===== src/rtl/spi_regfile.sv =====
// spi_regfile: SPI mode-3 slave that exposes NREG read/write byte registers
// and NSTAT read-only status bytes, with per-address auto-increment disable.
//
// Ports:
//   clk, rst        system clock, synchronous active-high reset
//   spi_cs          chip select (active-low), pre-synchronised to clk
//   spi_sck         SPI clock (mode 3), pre-synchronised to clk
//   spi_mosi        serial data in, pre-synchronised to clk
//   spi_miso        serial data out, MSB first, idles high
//   reg_q           register contents, byte a at [8a+7:8a]
//   reg_wstb        one-cycle pulse on the register just written
//   stat_in         status bytes, byte s read at address NREG+s
//   rd_stb          one-cycle pulse when a location is latched for shift-out
//   spi_active      high while a transaction is accepted
module spi_regfile #(
    parameter int           NREG       = 64,
    parameter int           NSTAT      = 4,
    parameter logic [127:0] NOINC_MASK = 128'h0
) (
    input  logic                    clk,
    input  logic                    rst,
    input  logic                    spi_cs,
    input  logic                    spi_sck,
    input  logic                    spi_mosi,
    output logic                    spi_miso,
    output logic [8*NREG-1:0]       reg_q,
    output logic [NREG-1:0]         reg_wstb,
    input  logic [8*NSTAT-1:0]      stat_in,
    output logic [NREG+NSTAT-1:0]   rd_stb,
    output logic                    spi_active
);

    localparam int NLOC = NREG + NSTAT;

    typedef enum logic [1:0] {
        S_IDLE,
        S_CMD,
        S_DATA_W,
        S_DATA_R
    } state_t;

    state_t          state_q, state_d;
    logic            arm_q, arm_d;
    logic            sck_prev_q, sck_prev_d;
    logic            fall_q, fall_d;
    logic [2:0]      bitcnt_q, bitcnt_d;
    logic [6:0]      rx_q, rx_d;
    logic [6:0]      addr_q, addr_d;
    logic            wr_pend_q, wr_pend_d;
    logic [7:0]      wr_data_q, wr_data_d;
    logic            rd_pend_q, rd_pend_d;
    logic            inc_pend_q, inc_pend_d;
    logic [7:0]      tx_q, tx_d;
    logic            miso_q, miso_d;
    logic [7:0]      regs_q [NREG];
    logic [7:0]      regs_d [NREG];
    logic [NREG-1:0] wstb_q, wstb_d;
    logic [NLOC-1:0] rstb_q, rstb_d;

    logic            sck_rise;
    logic            sck_fall;
    logic [7:0]      rx_byte;
    logic [6:0]      lat_addr;
    logic [7:0]      lat_byte;

    function automatic logic [6:0] next_addr(input logic [6:0] a);
        return NOINC_MASK[a] ? a : a + 7'd1;
    endfunction

    assign sck_rise = !sck_prev_q && spi_sck;
    assign sck_fall = sck_prev_q && !spi_sck;
    assign rx_byte  = {rx_q, spi_mosi};

    always_comb begin
        state_d    = state_q;
        arm_d      = arm_q | spi_cs;
        sck_prev_d = spi_sck;
        fall_d     = sck_fall;
        bitcnt_d   = bitcnt_q;
        rx_d       = rx_q;
        addr_d     = addr_q;
        wr_pend_d  = 1'b0;
        wr_data_d  = wr_data_q;
        rd_pend_d  = 1'b0;
        inc_pend_d = 1'b0;
        tx_d       = tx_q;
        miso_d     = miso_q;
        regs_d     = regs_q;
        wstb_d     = '0;
        rstb_d     = '0;
        lat_addr   = inc_pend_q ? next_addr(addr_q) : addr_q;
        lat_byte   = 8'h00;

        // MISO moves one clk after the fall is detected.
        if (fall_q) begin
            miso_d = tx_q[7];
            tx_d   = {tx_q[6:0], 1'b1};
        end

        // Write commit, one clk after the last bit of a data byte.
        if (wr_pend_q) begin
            for (int i = 0; i < NREG; i++) begin
                if (int'(addr_q) == i) begin
                    regs_d[i] = wr_data_q;
                    wstb_d[i] = 1'b1;
                end
            end
            addr_d = next_addr(addr_q);
        end

        // Read latch; data-byte reads advance the address first.
        if (rd_pend_q) begin
            for (int i = 0; i < NREG; i++) begin
                if (int'(lat_addr) == i) lat_byte = regs_q[i];
            end
            for (int s = 0; s < NSTAT; s++) begin
                if (int'(lat_addr) == NREG + s) lat_byte = stat_in[8*s +: 8];
            end
            for (int i = 0; i < NLOC; i++) begin
                if (int'(lat_addr) == i) rstb_d[i] = 1'b1;
            end
            addr_d = lat_addr;
            tx_d   = lat_byte;
        end

        unique case (state_q)
            S_IDLE: begin
                bitcnt_d = 3'd0;
                // arm_q blocks a transaction already in flight at reset.
                if (!spi_cs && arm_q) state_d = S_CMD;
            end
            S_CMD, S_DATA_W, S_DATA_R: begin
                if (spi_cs) begin
                    state_d  = S_IDLE;
                    bitcnt_d = 3'd0;
                end else if (sck_rise) begin
                    bitcnt_d = bitcnt_q + 3'd1;
                    rx_d     = rx_byte[6:0];
                    if (bitcnt_q == 3'd7) begin
                        if (state_q == S_CMD) begin
                            addr_d    = rx_byte[6:0];
                            state_d   = rx_byte[7] ? S_DATA_R : S_DATA_W;
                            rd_pend_d = rx_byte[7];
                        end else if (state_q == S_DATA_W) begin
                            wr_pend_d = 1'b1;
                            wr_data_d = rx_byte;
                        end else begin
                            rd_pend_d  = 1'b1;
                            inc_pend_d = 1'b1;
                        end
                    end
                end
            end
        endcase

        if (spi_cs) begin
            tx_d   = 8'hFF;
            miso_d = 1'b1;
        end
    end

    always_ff @(posedge clk) begin
        if (rst) begin
            state_q    <= S_IDLE;
            arm_q      <= 1'b0;
            sck_prev_q <= 1'b1;
            fall_q     <= 1'b0;
            bitcnt_q   <= 3'd0;
            rx_q       <= 7'd0;
            addr_q     <= 7'd0;
            wr_pend_q  <= 1'b0;
            wr_data_q  <= 8'd0;
            rd_pend_q  <= 1'b0;
            inc_pend_q <= 1'b0;
            tx_q       <= 8'hFF;
            miso_q     <= 1'b1;
            for (int i = 0; i < NREG; i++) regs_q[i] <= 8'd0;
            wstb_q     <= '0;
            rstb_q     <= '0;
        end else begin
            state_q    <= state_d;
            arm_q      <= arm_d;
            sck_prev_q <= sck_prev_d;
            fall_q     <= fall_d;
            bitcnt_q   <= bitcnt_d;
            rx_q       <= rx_d;
            addr_q     <= addr_d;
            wr_pend_q  <= wr_pend_d;
            wr_data_q  <= wr_data_d;
            rd_pend_q  <= rd_pend_d;
            inc_pend_q <= inc_pend_d;
            tx_q       <= tx_d;
            miso_q     <= miso_d;
            regs_q     <= regs_d;
            wstb_q     <= wstb_d;
            rstb_q     <= rstb_d;
        end
    end

    for (genvar g = 0; g < NREG; g++) begin : g_regq
        assign reg_q[8*g +: 8] = regs_q[g];
    end

    assign spi_miso   = miso_q;
    assign reg_wstb   = wstb_q;
    assign rd_stb     = rstb_q;
    assign spi_active = (state_q != S_IDLE);

endmodule


===== config.mk =====
export PLATFORM = asap7
export DESIGN_NAME = spi_regfile
export DESIGN_NICKNAME = d
export VERILOG_FILES = /design/src/rtl/spi_regfile.sv
export SDC_FILE = /design/constraint.sdc
export NUM_CORES = 2
export LEC_CHECK = 0
export BUFFER_PORTS_ARGS = -buffer_cell BUFx2_ASAP7_75t_R
export CORE_ASPECT_RATIO = 1.75
export CORE_UTILIZATION = 55
export CORNER = BC
export CTS_BUF_LIST = BUFx8_ASAP7_75t_R
export DETAILED_ROUTE_END_ITERATION = 12
export HOLD_SLACK_MARGIN = 12.0
export PLACE_DENSITY = 0.87
export SYNTH_ARGS = -nofsm -noshare
export SYNTH_HDL_FRONTEND = slang
export SYNTH_SLANG_ARGS = --single-unit
export TNS_END_PERCENT = 30

===== constraint.sdc =====
# times in ps, capacitances in fF
create_clock -name clk -period 380 [get_ports clk]
set_input_delay 0 -clock clk [delete_from_list [all_inputs] [get_ports clk]]
set_output_delay 0 -clock clk [all_outputs]
set_load 2 [all_outputs]

Word level (Yosys, flattened, before mapping)
Memory sizes are Yosys's and may differ from the RTL's. A register that Yosys moved wholly into a read port is not among the register bits.
Cells that the tools add are included.
- register bits after elaboration: 686
- latch bits: 0
- RAM bits: 0
- ROM bits: 128
- input bits: 37
- output and inout bits: 646
- word-level logic and storage cells: 539
- memories kept: 1
- memories (name ; words ; bits a word ; rd ports ; clocked after Yosys merged registers in ; wr ports ; RTL line ; RTL):
    (no name shown) ; 128 ; 1 ; 1 ; 1 ; 0 ; 67 ; return NOINC_MASK[a] ? a : a + 7'd1;
- add/sub/neg operators: 2
- multiply operators: 0
- divide/modulo/power cells: 0
- $lt $le $gt $ge: 1
- equality and inequality tests: 138
- shifts and indexed selects: 0
- multiplexer cells: 226
- bitwise operators: 8
- reductions and logical operators: 84
- operators by type and width (kind ; count):
    $mux 8 ; 70
    $eq 7x7->1 const B ; 68
    $eq 7x6->1 const B ; 32
    $mux 1 ; 137
    $reduce_and 2->1 ; 64
    $eq 7x5->1 const B ; 16
    $mux 7 ; 10
    $eq 7x4->1 const B ; 8
    $eq 7x3->1 const B ; 4
    $eq 7x2->1 const B ; 2
    $logic_not 7->1 ; 2
    $mux 2 ; 5
    $ne 3x3->1 const B ; 3
    $lt 7x8->1 const B ; 1
    $add 7x1->7 const B ; 1
    $not 1->1 ; 7
    $mux 3 ; 2
    $pmux 3 s2 ; 1
    $reduce_and 6->1 ; 1
    $reduce_or 2->1 ; 3
    $reduce_or 6->1 ; 1
    $reduce_or 5->1 ; 1
    $eq 2x2->1 const B ; 2
    $pmux 2 s2 ; 1
    other kinds (12) ; 17

Longest topological paths before layout
- depth in word-level cells: 74
- mapped depth: 13
- mapped depth without buffers: 9

Least setup slack after synthesis
Ideal clock, no wire load.
- path type: reg-to-reg
- from: register addr_q[3]
- to: register tx_q[5]
- data arrival time: 312.6 ps
- data required time: 370.8 ps
- path slack: 58.2 ps
- cell stages (with the launch flop): 13
- path buffers: 3
- clock period less this slack: 321.8 ps
- cell sequence: DFFHQNx1 -> BUFx4f -> OR5x1 -> XNOR2x2 -> BUFx2 -> BUFx2 -> OR3x1 -> OAI22x1 -> OR4x1 -> OR4x1 -> OR5x1 -> AO21x1 -> AO221x1
- word-level cells in the longest chain between the ends: 73
- elaborated cells between the ends (all ways): 140
- RTL lines (item ; RTL line ; RTL):
    start, declared ; 48 ; logic [6:0] addr_q, addr_d;
    start signal, assigned ; 187 ; addr_q <= addr_d;
    $add 7x1->7 ; 67 ;
    $mux 7 ; -- ;
    $mux 7 * ; 91 ; lat_addr = inc_pend_q ? next_addr(addr_q) : addr_q;
    $logic_not 7->1 ; 114 ; if (int'(lat_addr) == i) lat_byte = regs_q[i];
    $mux 8 (64 in a row) ; 114 ;
    $mux 8 (3 in a row) ; 117 ; if (int'(lat_addr) == NREG + s) lat_byte = stat_in[8*s +: 8];
    $mux 8 * ; 117 ;
    $mux 8 * ; 112 ; if (rd_pend_q) begin
    end signal, assigned ; 192 ; tx_q <= tx_d;
    end, declared ; 53 ; logic [7:0] tx_q, tx_d;
Mark *: on every way between the ends. The rest lies on a longest branch, timed or not.
A chain may end at the register's enable or synchronous reset.

Worst setup path in the final report
- from: register addr_q[2]
- to: register tx_q[0]
The elaborated chain is that of the path after synthesis.

==> results.ini <==
[outcome]
outcome=finished with violations
violations=setup timing

[sta]
drv_slew=0
holdWs_ps=17.8
setup_viol=1
fin_crit_ps=382
fin_ws_ps=-1.67
fmax_mhz=2620
post-route-period-util_pct=100
fin_skew_ps=5.02
worstMarginPinSlew_ps=298
final-hold-violation-count=0
rsz0062_at_grt=no
maxSlewHeadroom_pct=7.00

[global_routing]
track_usage_pct=23.7
grt_pass1_wl_um=26200
grt_start_max_net_pins=107
grt.overflow.total=0
grt_pass1_vias=35300

[clock_network]
cts.path.max_buffers=3
path_clk_slew_ps=13
postCtsSetupBuffers=0
cts_tree=built
clk_latency_ps=74
cts_root_buffer=BUFx8
htree_levels=3
clkSinkCount=686
cts_buffers=71

[floorplan]
fp.dieW_um=23.9
rows=141
initial_core_util_pct=55.4
placeableCoreArea_um2=831
ios=683
die_h_um=40.3
dieArea_um2=962

[yosys]
netlist.top_cell.by_area=DFFHQNx1
syn_inst=3660
synthAdderAreaFrac_pct=0
synth_simple_gate_area_share_pct=16.6
yosys_warnings=1
synth_comb_area_leader=compound AO/OA/AOI/OAI gates
synth-compound-area-share_pct=27.6
ys_seq_area_share_pct=43.4
ys_top_cells_by_area=DFFHQNx1, OA211x2, INVx1
syn_nets=3697
synth.avg_cell_area_um2=0.126
yosysTopAreaCellShare_pct=43.4
synthArstFlopShare_pct=0
ys_ff_latch=686
synth_xor_area_share_pct=0.282
yosys.cell_types.count=50
netlist_area_um2=461
synth-main-ff-cell=DFFHQNx1

[power_and_ir_drop]
powerDensity_nw_per_um2=9190
p_int_w=0.00379
power_frac_clock_pct=42.0
power_frac_comb_pct=1.6
p_leak_nw=380
p_seq_share_pct=56.4
power.switching_w=0.00105
switching_share_pct=21.6
ir_drop_mv=6.54

[placement]
place_hpwl_um=15700
port_buffers=682
pre_cts_ws_ps=11.6
dpl_cell_area_um2=503
placed_cells=4384
gp_congestion=0.890

[drt]
postRouteAntennaNets=0
route.detailed.drc=0
wl_um=19900
via_per_inst=9.35
drt-initial-drc-count=1884
vias=42900
firstDrtPassIters=5
wl_per_cell_um=4.34

[hold_path]
holdCritPathClass=input port to register

[cells_and_area]
num-nets-final=4289
final_cell_mix=BUFx2, INVx1, DFFHQNx1
final_cells=4584
fill_cells=4137
insertedDiodeCount=0
post-route-util_pct=63.3
drive_above_1_share_pct=43.0
final_area_um2=526
area_delta_synth_final_pct=14.1
final_common_cell=BUFx2

[critical_path]
worstPathMaxFanout=17
cp-start-kind=register
worstSetupPathType=register to register
arrival_ps=452
endpoint_kind=register
required_ps=451

[flow_run]
cap_violations=0

sequential cells by signal (all words and copies together), names as in the netlist:
register / flops
wr_data_q: 8
addr_q: 7
rx_q: 7
fall_q: 1
state_q: 2
tx_q: 8
wr_pend_q: 1
rd_pend_q: 1
bitcnt_q: 3
reg_wstb: 64
spi_miso: 1
rd_stb: 68
inc_pend_q: 1
reg_q: 512
arm_q: 1
sck_prev_q: 1
power by group through the flow:
stage	combinational [W]	sequential [W]	clock, W
after global placement	0.0000590	0.00282	0
after global routing	0.0000756	0.00273	0.00207
final	0.0000750	0.00273	0.00203
after detailed placement	0.0000589	0.00282	0
after CTS	0.0000716	0.00273	0.00199
after floorplan	0.0000486	0.00281	0
cell usage after synthesis, drive strengths merged (28+ instances only):
cell type and instances:
INV 698, DFFHQN 686, OA211 568, BUF 339, OR3 268, AO21 250
NAND2 198, NOR2 101, OA22 92, AND3 59, AND2 56, OA33 52
AND4 51, OR2 48, OR4 33, OA21 28
worst paths after layout:
| check | to | slack [ps] | depth (start not counted) | start |
|---|---|---|---|---|
| worst min-delay path | sck_prev_q | 18 | 8 | spi_sck |
| worst min register to register | addr_q[2] | 44 | 1 | rx_q[1] |
| worst max register to register | tx_q[0] | -2 | 12 | addr_q[2] |
| worst max-delay path | tx_q[0] | -2 | 12 | addr_q[2] |
metrics by stage:
| step | setup TNS (ps) | total power [W] |
|---|---|---|
| after floorplan | 0 | 0.00286 |
| after global placement | 0 | 0.00287 |
| after detailed placement | 0 | 0.00287 |
| after CTS | 0 | 0.00479 |
| after global routing | 0 | 0.00487 |
| final | -1.67 | 0.00483 |
worst max-delay path: stages (launching register included):
cell      delay [ps]
DFFHQNx1          53
BUFx3             31
INVx1             29
NAND2x1           31
AO21x1            59
OR2x2             38
OAI22x1           11
OR4x1             26
BUFx2             14
OR4x1             22
BUFx2             14
OR3x1             21
AO21x1            16
per-layer routing:
metal	track usage (%)	vias to the layer above	wire, µm
M1	-	13800	-
M2	42.9	21100	4540
M4	13.2	1481	4070
M5	19.7	139	2870
M3	42.6	6373	8240
M7	0.408	-	59
M6	0.0653	20	115
cells by family (layout without fill, tap and decap cells):
family                    count (synthesis)  in the layout
DFF                                     686            686
and+or+nand+nor                         840            840
xor gates and xnor gates                  8              8
buffers and inverters                  1037           1679
AOI/OAI and AO/OA                      1089           1089
layout make-up:
class                   count  area (µm²)  share of cell area [%]
clock buffers              85        14.9                    2.83
inverters                 698        30.6                    5.81
well taps                 282        8.22                    1.56
clock inverters            38        1.92                   0.366
multi-input cells        1937         205                    39.0
repair buffers            858        65.2                    12.4
flip-flops and latches    686         200                    38.1
timing repair:
item	CTS	global route
hold buffers	77	0
gates resized for setup	0	2
endpoints found under the setup margin	0	3
hold endpoints to repair	52	0
No activity file was read; power rests on OpenSTA's default activity.
